==> src/rtl/pipeline_pkg.sv <==
// Shared pipeline types and constants for the EX/MEM boundary.
// Holds write-back select encodings and the default-width payload bundle.
package pipeline_pkg;

  localparam logic [1:0] WB_ALU = 2'd0;
  localparam logic [1:0] WB_MEM = 2'd1;
  localparam logic [1:0] WB_PC  = 2'd2;

  localparam int XLEN_DEF   = 32;
  localparam int REG_AW_DEF = 5;

  // Payload at default widths; the stage builds the same layout
  // from its own XLEN/REG_AW parameters.
  typedef struct packed {
    logic [REG_AW_DEF-1:0] rd;
    logic                  reg_write;
    logic [1:0]            mem_reg_pc;
    logic                  mem_read;
    logic                  mem_write;
    logic                  jl;
    logic                  jlr;
    logic                  branch;
    logic                  zero;
    logic [XLEN_DEF-1:0]   pc_inc;
    logic [XLEN_DEF-1:0]   pc_plus_imm;
    logic [XLEN_DEF-1:0]   alu_out;
    logic [XLEN_DEF-1:0]   read_data_2;
  } ex_mem_payload_t;

endpackage

==> src/rtl/ex_mem_stage_skid_slot.sv <==
// One pipeline slot: WIDTH-bit payload register plus valid bit.
// Ports: clk, reset (async low), load, clear (wins), d, q, valid.
module skid_slot #(
  parameter int WIDTH = 8
) (
  input  logic             clk,
  input  logic             reset,
  input  logic             load,
  input  logic             clear,
  input  logic [WIDTH-1:0] d,
  output logic [WIDTH-1:0] q,
  output logic             valid
);

  // clear drops only the valid bit; payload keeps its value.
  always_ff @(posedge clk or negedge reset) begin
    if (!reset) begin
      q     <= '0;
      valid <= 1'b0;
    end else if (clear) begin
      valid <= 1'b0;
    end else if (load) begin
      q     <= d;
      valid <= 1'b1;
    end
  end

endmodule

==> src/rtl/ex_mem_stage.sv <==
// EX/MEM stage: valid/ready register with 1-entry skid, flush, gating
// and next-PC redirect. Ports: in_* from EX, out_* to MEM, fwd_*, redirect_*.
import pipeline_pkg::*;

module ex_mem_stage #(
  parameter int XLEN   = 32,
  parameter int REG_AW = 5
) (
  input  logic              clk,
  input  logic              reset,
  input  logic              in_valid,
  output logic              in_ready,
  input  logic [REG_AW-1:0] in_rd,
  input  logic              in_reg_write,
  input  logic [1:0]        in_mem_reg_pc,
  input  logic              in_mem_read,
  input  logic              in_mem_write,
  input  logic              in_jl,
  input  logic              in_jlr,
  input  logic              in_branch,
  input  logic              in_zero,
  input  logic [XLEN-1:0]   in_pc_inc,
  input  logic [XLEN-1:0]   in_pc_plus_imm,
  input  logic [XLEN-1:0]   in_alu_out,
  input  logic [XLEN-1:0]   in_read_data_2,
  input  logic              flush,
  output logic              out_valid,
  input  logic              out_ready,
  output logic [REG_AW-1:0] out_rd,
  output logic              out_reg_write,
  output logic [1:0]        out_mem_reg_pc,
  output logic              out_mem_read,
  output logic              out_mem_write,
  output logic              out_jl,
  output logic              out_jlr,
  output logic              out_branch,
  output logic              out_zero,
  output logic [XLEN-1:0]   out_pc_inc,
  output logic [XLEN-1:0]   out_pc_plus_imm,
  output logic [XLEN-1:0]   out_alu_out,
  output logic [XLEN-1:0]   out_read_data_2,
  output logic [REG_AW-1:0] fwd_rd,
  output logic              fwd_reg_write,
  output logic              redirect_valid,
  output logic [XLEN-1:0]   redirect_target
);

  typedef struct packed {
    logic [REG_AW-1:0] rd;
    logic              reg_write;
    logic [1:0]        mem_reg_pc;
    logic              mem_read;
    logic              mem_write;
    logic              jl;
    logic              jlr;
    logic              branch;
    logic              zero;
    logic [XLEN-1:0]   pc_inc;
    logic [XLEN-1:0]   pc_plus_imm;
    logic [XLEN-1:0]   alu_out;
    logic [XLEN-1:0]   read_data_2;
  } payload_t;

  localparam int W = $bits(payload_t);

  payload_t in_pl, main_d, main_q, skid_q;
  logic main_valid, skid_valid;
  logic xfer_in, drain;
  logic main_from_skid, main_from_in;
  logic main_load, main_clear;
  logic skid_load, skid_clear;

  always_comb begin
    in_pl             = '0;
    in_pl.rd          = in_rd;
    in_pl.reg_write   = in_reg_write;
    in_pl.mem_reg_pc  = in_mem_reg_pc;
    in_pl.mem_read    = in_mem_read;
    in_pl.mem_write   = in_mem_write;
    in_pl.jl          = in_jl;
    in_pl.jlr         = in_jlr;
    in_pl.branch      = in_branch;
    in_pl.zero        = in_zero;
    in_pl.pc_inc      = in_pc_inc;
    in_pl.pc_plus_imm = in_pc_plus_imm;
    in_pl.alu_out     = in_alu_out;
    in_pl.read_data_2 = in_read_data_2;
  end

  // Registered ready: a full skid is the only reason to refuse.
  assign in_ready = ~skid_valid;
  assign xfer_in  = in_valid & in_ready;
  assign drain    = main_valid & out_ready;

  assign main_from_skid = drain & skid_valid;
  assign main_from_in   = xfer_in & (~main_valid | drain);

  assign main_load  = ~flush & (main_from_skid | main_from_in);
  assign main_clear = flush | (drain & ~main_load);
  assign main_d     = skid_valid ? skid_q : in_pl;

  // Input arriving while main is stuck is the one in-flight transfer.
  assign skid_load  = ~flush & xfer_in & main_valid & ~drain;
  assign skid_clear = flush | main_from_skid;

  skid_slot #(.WIDTH(W)) u_main (
    .clk   (clk),
    .reset (reset),
    .load  (main_load),
    .clear (main_clear),
    .d     (main_d),
    .q     (main_q),
    .valid (main_valid)
  );

  skid_slot #(.WIDTH(W)) u_skid (
    .clk   (clk),
    .reset (reset),
    .load  (skid_load),
    .clear (skid_clear),
    .d     (in_pl),
    .q     (skid_q),
    .valid (skid_valid)
  );

  assign out_valid       = main_valid;
  assign out_rd          = main_q.rd;
  assign out_reg_write   = main_q.reg_write & main_valid;
  assign out_mem_reg_pc  = main_q.mem_reg_pc;
  assign out_mem_read    = main_q.mem_read & main_valid;
  assign out_mem_write   = main_q.mem_write & main_valid;
  assign out_jl          = main_q.jl & main_valid;
  assign out_jlr         = main_q.jlr & main_valid;
  assign out_branch      = main_q.branch & main_valid;
  assign out_zero        = main_q.zero;
  assign out_pc_inc      = main_q.pc_inc;
  assign out_pc_plus_imm = main_q.pc_plus_imm;
  assign out_alu_out     = main_q.alu_out;
  assign out_read_data_2 = main_q.read_data_2;

  assign fwd_rd        = main_q.rd;
  assign fwd_reg_write = out_reg_write;

  assign redirect_valid =
    out_jl | out_jlr | (out_branch & main_q.zero);
  assign redirect_target = main_q.jlr
    ? {main_q.alu_out[XLEN-1:1], 1'b0}
    : main_q.pc_plus_imm;

endmodule

==> config.mk <==
export PLATFORM = asap7
export DESIGN_NAME = ex_mem_stage
export DESIGN_NICKNAME = d
export VERILOG_FILES = /design/src/rtl/pipeline_pkg.sv /design/src/rtl/ex_mem_stage_skid_slot.sv /design/src/rtl/ex_mem_stage.sv
export SDC_FILE = /design/constraint.sdc
export NUM_CORES = 1
export LEC_CHECK = 0
export ABC_AREA = 1
export CORE_ASPECT_RATIO = 1.2
export CORE_UTILIZATION = 52
export CORNER = BC
export DETAILED_ROUTE_END_ITERATION = 10
export DONT_BUFFER_PORTS = 1
export GPL_TIMING_DRIVEN = 0
export PLACE_DENSITY = 0.8
export SYNTH_ARGS = -nofsm -noshare
export SYNTH_HDL_FRONTEND = slang
export SYNTH_SLANG_ARGS = --single-unit
==> constraint.sdc <==
# times in ps, capacitances in fF
create_clock -name clk -period 410 [get_ports clk]
set_clock_uncertainty 20 [all_clocks]
set_input_delay 82 -clock clk [delete_from_list [all_inputs] [get_ports clk]]
set_output_delay 82 -clock clk [all_outputs]
set_load 10 [all_outputs]
==> metrics.csv, run 1 <==
metric,value,unit
status,"complete, but fails checks",
violations,slew limit,
post_synth_num_cell_types,14,
startpoint_type,register,
clockBufferDepth,3,
grt_pass1_wl,9.896,mm
ant_nets,0,
routed_wl,6.600,mm
core.rowCount,91,
grt_use_m4,0.03836,
core-area,508.2,um2
ctsHtreeMaxLevel,1,
pre_cts_ws,110.1,ps
initial_core_util,0.5285,
cpPeakStageDelay,42,ps
grt_overflow,0,
synth.avg_cell_area,0.1286,um2
final_cell_mix,"NAND2x1, BUFx2, INVx1",
p_leak,138.2,nW
use_m2,0.2898,
syn-cell-area,268.5,um2
cts_sinks,286,
cts_tree,built,
yosys_warnings,1,
drive_above_1_share,0.1834,
fmax,2.881,GHz
fin_util,0.5974,
grt.total_usage,0.1272,
crit_slowest_cell,AO21x1,
critPathTopFamily,buffers and inverters,
m3RoutedLength,3.323,mm
maxCapViolCount,0,
final_common_cell,NAND2x1,
drt-initial-drc-count,349,
rsz0062_at_grt,no,
grtUsagem3,0.2669,
antennaDiodeCount,0,
post-cts-setup-buffers,0,
p_per_area,11920,mW/mm2
clock_latency,66,ps
worst_pin_slew,694.6,ps
wl_m4,934,um
cp.required,308,ps
slew_headroom,-1.171,
place_inst,2555,
gp_congestion,0.5863,
setup_viol,0,
ir_drop,5.832,mV
die_y,26.89,um
nets,2685,
synth_cells,2088,
layout.cells.non_filler,2729,
first_pass_iters,4,
critPathBufInv,2,
clkSlewWorstSetupHoldPaths,14,ps
area_growth,13.04,%
hold_viol_final,0,
setup_ws,62.95,ps
io_buffers,0,
hold_buffers,141,
clock-root-buffer,BUFx8,
top_usage_layer,M2,
numCtsBuffers,16,
wirelength_m2,2.118,mm
worst_setup_path_end_kind,primary output,
placed_area,286.3,um2
die_w,22.75,um
path_class,register to primary output,
cp_cell_sequence,"BUFx2, BUFx2, NOR2x1, AO21x1",
dr_total_vias,18990,
finalMaxSlewViolations,140,
io_pins,330,
drt-vias-per-instance,6.960,
path_max_fanout,10,
p_total,3.620,mW
nFillCells,2559,
crit_top_cell,BUFx2,
ys_ff_latch,286,
crit_arrival,245,ps
fin_hold_ws,5.442,ps
dp_hpwl,4.621,mm
tns,0,ps
min_path_type,input pin to asynchronous set/reset pin,
yosysSeqAreaShare,0.4037,
dieArea,611.7,um2
fin_crit_sh,0.8465,
fin_crit,347.1,ps
grt_start_max_net_pins,203,
final_area,303.6,um2
grt_pass1_vias,17680,
drc,0,
wire_per_inst,2.418,um
-- area by class of cell --
type                    count  area, um2  area share
inverters                 288      12.60     0.04150
multi-input cells        1221      125.7      0.4140
clock buffers              22      5.642     0.01859
repair buffers            147      11.18     0.03684
plain buffers             292      21.81     0.07185
tie cells                 286      12.51     0.04121
clock inverters             5     0.4228    0.001393
flip-flops and latches    286      108.4      0.3571
well taps                 182      5.307     0.01748
-- where the power goes --
group,internal (mW),switching [mW]
Sequential,1.17,0.144
Combinational,0.421,1.11
Clock,0.389,0.383
Total,1.98,1.64
-- synthesized netlist by cell type --
cell type,count,area share
BUFx6f,1,0.00054
NAND3x1,142,0.085
OAI21x1,286,0.12
DFFASRHQNx1,286,0.40
NOR2x1,183,0.060
BUFx2,260,0.071
AOI21x1,4,0.0017
NAND2x1,430,0.14
AO221x1,1,0.00054
INVx1,288,0.047
AO21x1,174,0.057
BUFx3,31,0.010
AND2x2,1,0.00033
TIEHIx1,1,0.00016
-- state kept, by name, indices dropped and copies added (netlist names) --
| name | flops |
|---|---|
| u_main.valid | 1 |
| u_skid.q | 142 |
| u_skid.valid | 1 |
| u_main.q | 142 |
-- layer usage --
layer  vias up  share of wire
M4         188           0.14
M3        1494           0.50
M5           2          0.034
M6           0              0
M2       10400           0.32
M1        6913              -
M7           -              0
-- final timing paths --
kind | start | endpoint | slack (ps) | depth (start not counted)
min in group clk | in_read_data_2[25] | u_main.q[25]$_DFFE_PN0P_ | 8 | 3
hold reg to reg | u_main.q[1]$_DFFE_PN0P_ | u_main.q[1]$_DFFE_PN0P_ | 25 | 3
setup reg to reg | u_skid.valid$_DFFE_PN0P_ | u_main.q[128]$_DFFE_PN0P_ | 106 | 8
hold / removal | reset | u_main.q[60]$_DFFE_PN0P_ | 5 | 1
max in group asynchronous | reset | u_skid.q[9]$_DFFE_PN0P_ | 163 | 1
setup / recovery | u_main.q[130]$_DFFE_PN0P_ | redirect_target[4] | 63 | 4
-- logic make-up (layout without fill, tap and decap cells) --
kind of cell,Yosys count,in the layout,synth area share
buffers and inverters,580,754,0.1281
AO/OA/AOI/OAI,465,465,0.1832
AND/OR/NAND/NOR,756,756,0.2848
flip-flops,286,286,0.4037
other,1,286,0.0001629
-- worst reg2reg max path: cells and delay by family, from the launching register on --
kind,cells,stage delay (ps)
AOI/OAI and AO/OA,2,25
DFF,1,73
and+or+nand+nor,2,36
buffers and inverters,4,135
Note: power is estimated with default switching activity, not from simulation.
==> run 2: changes to the inputs <==
==> constraint.sdc (replaced) <==
# times in ps, capacitances in fF
create_clock -name clk -period 360 [get_ports clk]
set_clock_uncertainty 20 [all_clocks]
set_input_delay 72 -clock clk [delete_from_list [all_inputs] [get_ports clk]]
set_output_delay 72 -clock clk [all_outputs]
set_load 10 [all_outputs]
==> run 2 against run 1 <==
The flow now finishes without violations. Count of clock-buffer cells in the layout is the same. Global-route usage shrank 0.15 points. Total power grew 14%. Core utilization grew 0.89 points. Cell count grew 2.2%. Sequential power grew 14%. Worst setup slack lost 41 ps. Wire length shrank 1.4%. Sequential share of layout area shrank 0.53 points.
==> metrics.csv, run 2 (synthesis gave the netlist of run 1 again) <==
metric,value,unit
core.rowCount,91,
holdPathEnd,u_main.q[72]$_DFFE_PN0P_,
layout.cells.non_filler,2788,
place_inst,2555,
grt.total_usage,0.1257,
core-area,508.2,um2
clock-root-buffer,BUFx8,
final_cell_mix,"BUFx2, NAND2x1, INVx1",
p_leak,142.7,nW
multi_input_area,125.7,um2
wirelength_m2,2.142,mm
fin_crit,337.6,ps
io_pins,330,
crit_top_cell,BUFx2,
fin_util,0.6063,
dr_total_vias,19310,
seq_power_share,0.362,
cp.required,268,ps
crit_arrival,246,ps
cts_tree,built,
area_growth,14.73,%
ir_drop,6.651,mV
p_sw,1.875,mW
first_pass_iters,4,
startpoint_type,register,
worst_setup_path_end_kind,primary output,
min_path_type,input pin to register,
hp-start,in_pc_plus_imm[8],
grt_pass1_vias,17830,
ant_nets,0,
p_per_area,13430,mW/mm2
hold_buffers,183,
clkSlewWorstSetupHoldPaths,18,ps
p_int,2.263,mW
cts_sinks,286,
grt_overflow,0,
numCtsBuffers,16,
io_buffers,0,
dieArea,611.7,um2
grt_start_max_net_pins,192,
drt-vias-per-instance,6.926,
critPathBufInv,2,
antennaDiodeCount,0,
die_y,26.89,um
post-cts-setup-buffers,0,
hold_viol_final,0,
wire_per_inst,2.334,um
p_total,4.138,mW
clockBufferDepth,3,
path_class,register to primary output,
register_area,108.4,um2
cp_cell_sequence,"BUFx2, BUFx2, NOR2x1, AO21x1",
ctsHtreeMaxLevel,1,
final_common_cell,BUFx2,
final_area,308.1,um2
dp_hpwl,4.621,mm
m3RoutedLength,3.309,mm
die_w,22.75,um
fmax,2.962,GHz
fin_crit_sh,0.9377,
min_delay_path_depth,3,
critPathTopFamily,buffers and inverters,
comb_power_share,0.426,
maxCapViolCount,0,
setup_ws,22.43,ps
tns,0,ps
nFillCells,2517,
drt-initial-drc-count,356,
top_layer_used,M5,
cpPeakStageDelay,42,ps
grt_pass1_wl,9.837,mm
placed_area,286.3,um2
ff2ff_path_depth,8,
crit_slowest_cell,AO21x1,
p_sw_frac,0.4530,
worst_pin_slew,218.3,ps
rr_endpoint,u_main.q[116]$_DFFE_PN0P_,
pre_cts_ws,61.78,ps
wl_m4,833,um
clock_latency,67,ps
initial_core_util,0.5285,
nets,2744,
drc,0,
path_max_fanout,10,
top_regs,"u_main.q: 142 flops, u_skid.q: 142 flops",
r2r-start,u_skid.valid$_DFFE_PN0P_,
fin_hold_ws,0.5241,ps
routed_wl,6.508,mm
rsz0062_at_grt,no,
gp_congestion,0.5863,
finalMaxSlewViolations,0,
pwr-share-clk,0.212,
status,finished clean,
drive_above_1_share,0.2018,
slew_headroom,0.3178,
rrSetupSlack,55,ps
setup_viol,0,
[run 2: changes by cell type in the layout (fill, tap and decap cells not counted), sizes merged]
cell,delta
BUF,+59
[run 2: how the worst max path moves through the flow]
stage / start / to / cells after the start
finish: u_main.q[130]$_DFFE_PN0P_ / redirect_target[4] / 4
global route: u_main.q[130]$_DFFE_PN0P_ / redirect_target[4] / 4
CTS: u_main.q[130]$_DFFE_PN0P_ / redirect_target[4] / 4
detailed placement: u_skid.valid$_DFFE_PN0P_ / u_main.q[81]$_DFFE_PN0P_ / 8
global placement: u_skid.valid$_DFFE_PN0P_ / u_main.q[128]$_DFFE_PN0P_ / 8
floorplan: u_skid.valid$_DFFE_PN0P_ / u_main.q[128]$_DFFE_PN0P_ / 8
[run 2: per-layer routing]
layer | vias up | track usage
M4 | 199 | 0.03329
M5 | 0 | 0.02589
M3 | 1428 | 0.2676
M1 | 7031 | -
M7 | - | 0
M2 | 10650 | 0.2863
M6 | 0 | 0
[run 2: tightest hold or removal path, delay by kind of cell]
family	cells	cell delay (ps)
AND/OR/NAND/NOR	2	15
AO/OA/AOI/OAI	1	14
[run 2: power groups by stage]
stage / clock network [mW] / logic [mW] / registers, mW
5_1_grt: 0.915 / 1.82 / 1.51
3_5_place_dp: 0 / 1.66 / 1.52
2_1_floorplan: 0 / 1.55 / 1.50
3_3_place_gp: 0 / 1.65 / 1.52
4_1_cts: 0.884 / 1.75 / 1.50
6_report: 0.878 / 1.76 / 1.50
[run 2: layout make-up]
type,instances,area share
multi-input cells,1221,0.4079
flip-flops and latches,286,0.3519
plain buffers,292,0.07079
repair buffers,206,0.05101
inverters,288,0.04089
tie cells,286,0.04060
clock buffers,22,0.01831
well taps,182,0.01723
clock inverters,5,0.001372
==> run 3: changes to the inputs <==
--- a/config.mk
+++ b/config.mk
@@ -6,13 +6,15 @@
 export NUM_CORES = 1
 export LEC_CHECK = 0
 export ABC_AREA = 1
+export BUFFER_PORTS_ARGS = -buffer_cell BUFx2_ASAP7_75t_R
 export CORE_ASPECT_RATIO = 1.2
 export CORE_UTILIZATION = 52
 export CORNER = BC
 export DETAILED_ROUTE_END_ITERATION = 10
-export DONT_BUFFER_PORTS = 1
 export GPL_TIMING_DRIVEN = 0
-export PLACE_DENSITY = 0.8
+export PLACE_DENSITY = 0.85
 export SYNTH_ARGS = -nofsm -noshare
 export SYNTH_HDL_FRONTEND = slang
+export SYNTH_HIERARCHICAL = 1
+export SYNTH_MINIMUM_KEEP_SIZE = 0
 export SYNTH_SLANG_ARGS = --single-unit
==> run 3 against run 2 <==
Cell count is 1.5% higher. Area after synthesis is 1.8% higher. Sequential power is 12% lower. Design area is 5.5% higher. Core utilization is 2.0 points higher. Critical endpoint is now redirect_target[19].
==> metrics.csv, run 3 <==
metric,value,unit
clkSlewWorstSetupHoldPaths,19,ps
synth_comb_area_leader,simple AND/OR/NAND/NOR gates,
io_pins,330,
p_total,4.057,mW
nets,2784,
yosys.area_share.adder,0,
startpoint_type,register,
setup_ws,18.11,ps
synth-main-ff-cell,DFFASRHQNx1,
hold_viol_final,0,
synth_top_area_cell,DFFASRHQNx1,
rrSetupSlack,76,ps
clock_latency,65,ps
slew_headroom,0.3506,
fmax,2.925,GHz
drive_above_1_share,0.3012,
rsz0062_at_grt,no,
fin_crit_sh,0.9497,
clock-root-buffer,BUFx8,
hp-start,in_pc_plus_imm[25],
synth_compound_area_frac,0.1815,
ant_nets,0,
setup_viol,0,
finalMaxSlewViolations,0,
startpoint,u_main/q[130]$_DFFE_PN0P_,
rr_endpoint,u_main/q[88]$_DFFE_PN0P_,
crit_end,redirect_target[19],
synth_common_cells,"INVx1, NAND2x1, DFFASRHQNx1",
yosys.area_share.simple,0.3180,
dp_hpwl,5.055,mm
core.rowCount,92,
status,finished clean,
clockBufferDepth,3,
pre_cts_ws,74.92,ps
syn-cell-area,273.3,um2
wire_per_inst,2.320,um
yosys.cell_count.top_type,INVx1,
ys_ff_latch,286,
maxCapViolCount,0,
min_path_type,input pin to register,
path_class,register to primary output,
drc,0,
die_w,22.93,um
ir_drop,7.800,mV
core-area,519.1,um2
synth_cells,1968,
yosys_warnings,34,
grt_pass1_wl,10.04,mm
final_common_cell,BUFx2,
ctsResizeCount,0,
routed_wl,6.566,mm
drt-vias-per-instance,6.910,
dieArea,621.7,um2
r2r-start,u_skid/valid$_DFFE_PN0P_,
grt_pass1_vias,18300,
grt.total_usage,0.1253,
top_regs,"u_main/q: 142 flops, u_skid/q: 142 flops",
final_cell_mix,"BUFx2, INVx1, NAND2x1, DFFASRHQNx1, TIEHIx1",
area_growth,18.87,%
synth_top_area_frac,0.3966,
synthArstFlopShare,1.000,
synth_xor_area_frac,0,
synthTopCellsByArea,"DFFASRHQNx1, NAND3x1, OAI21x1, NAND2x1, AND2x2",
die_y,27.12,um
cts_sinks,286,
dr_total_vias,19560,
io_buffers,329,
yosysSeqAreaShare,0.3966,
p_leak,162.5,nW
fin_util,0.6259,
path_max_fanout,10,
worst_pin_slew,207.8,ps
gp_congestion,0.5973,
ff2ff_path_depth,13,
synth.avg_cell_area,0.1389,um2
first_pass_iters,4,
cts_tree,built,
p_per_area,12490,mW/mm2
grt_start_max_net_pins,100,
drt-initial-drc-count,382,
ctsHtreeMaxLevel,1,
cp.required,268,ps
crit_arrival,250,ps
post_synth_num_cell_types,24,
fin_crit,341.9,ps
grt_overflow,0,
worst_setup_path_end_kind,primary output,
initial_core_util,0.5266,
numCtsBuffers,16,
antennaDiodeCount,0,
## run 3: repair_timing
item                      CTS  global route
setup buffers               0             0
hold buffers               28             7
hold endpoints to repair   48             7
## run 3: final cells by class
class | count | area, um2
fillers | 2490 | 194.2
tie cells | 286 | 12.51
clock inverters | 4 | 0.2916
plain buffers | 168 | 15.22
repair buffers | 367 | 27.57
clock buffers | 23 | 5.919
flip-flops and latches | 286 | 108.4
multi-input cells | 1218 | 136.5
inverters | 294 | 13.08
well taps | 184 | 5.365
## run 3: how the worst min path moves through the flow
stage | end | cells past startpoint | slack [ps]
2_1_floorplan | u_main/q[129]$_DFFE_PN0P_ | 3 | 24
4_1_cts | u_skid/q[72]$_DFFE_PN0P_ | 3 | 0.01
3_3_place_gp | u_skid/q[66]$_DFFE_PN0P_ | 3 | 24
5_1_grt | u_skid/q[46]$_DFFE_PN0P_ | 3 | -0.4
6_report | u_skid/q[89]$_DFFE_PN0P_ | 3 | 1
3_5_place_dp | u_skid/q[113]$_DFFE_PN0P_ | 3 | 25
## run 3: kinds of logic (layout without fill, tap and decap cells)
kind of cell,after synthesis,count (layout)
other,2,286
flip-flops,286,286
AND/OR/NAND/NOR,756,756
AO/OA/AOI/OAI,462,462
buffers and inverters,462,856
## run 3: through the flow
stage | hold slack (ps) | cells | setup TNS [ps] | cell area (um2)
detailed placement | 24.64 | 2768 | 0 | 316.2
finish | 1.044 | 2830 | 0 | 324.9
floorplan | 23.56 | 2252 | 0 | 285.8
CTS | 0.01182 | 2823 | 0 | 324.4
global placement | 24.33 | 2765 | -25557 | 315.1
global route | -0.4356 | 2830 | 0 | 324.9
## run 3: critical path: stages (launching register included)
cell	delay (ps)
DFFASRHQNx1	39
INVx1	25
INVx1	30
BUFx2	33
AO21x1	23
BUFx2	26
## run 3: metal layers
metal | GRT usage | routed length [um] | vias up
M1 | - | - | 7250
M2 | 0.2773 | 2200 | 10780
M4 | 0.03032 | 718 | 191
M5 | 0.02979 | 240 | 0
M3 | 0.2720 | 3406 | 1333
M6 | 0 | 0 | 0
M7 | 0 | 0 | -
## run 3: report_power, final
part	leakage, nW	internal, mW	switching [mW]	total (mW)
Sequential	31.5	1.25	0.0691	1.32
Clock	5.99	0.461	0.425	0.886
Combinational	125	0.521	1.34	1.86
Total	162	2.23	1.83	4.06
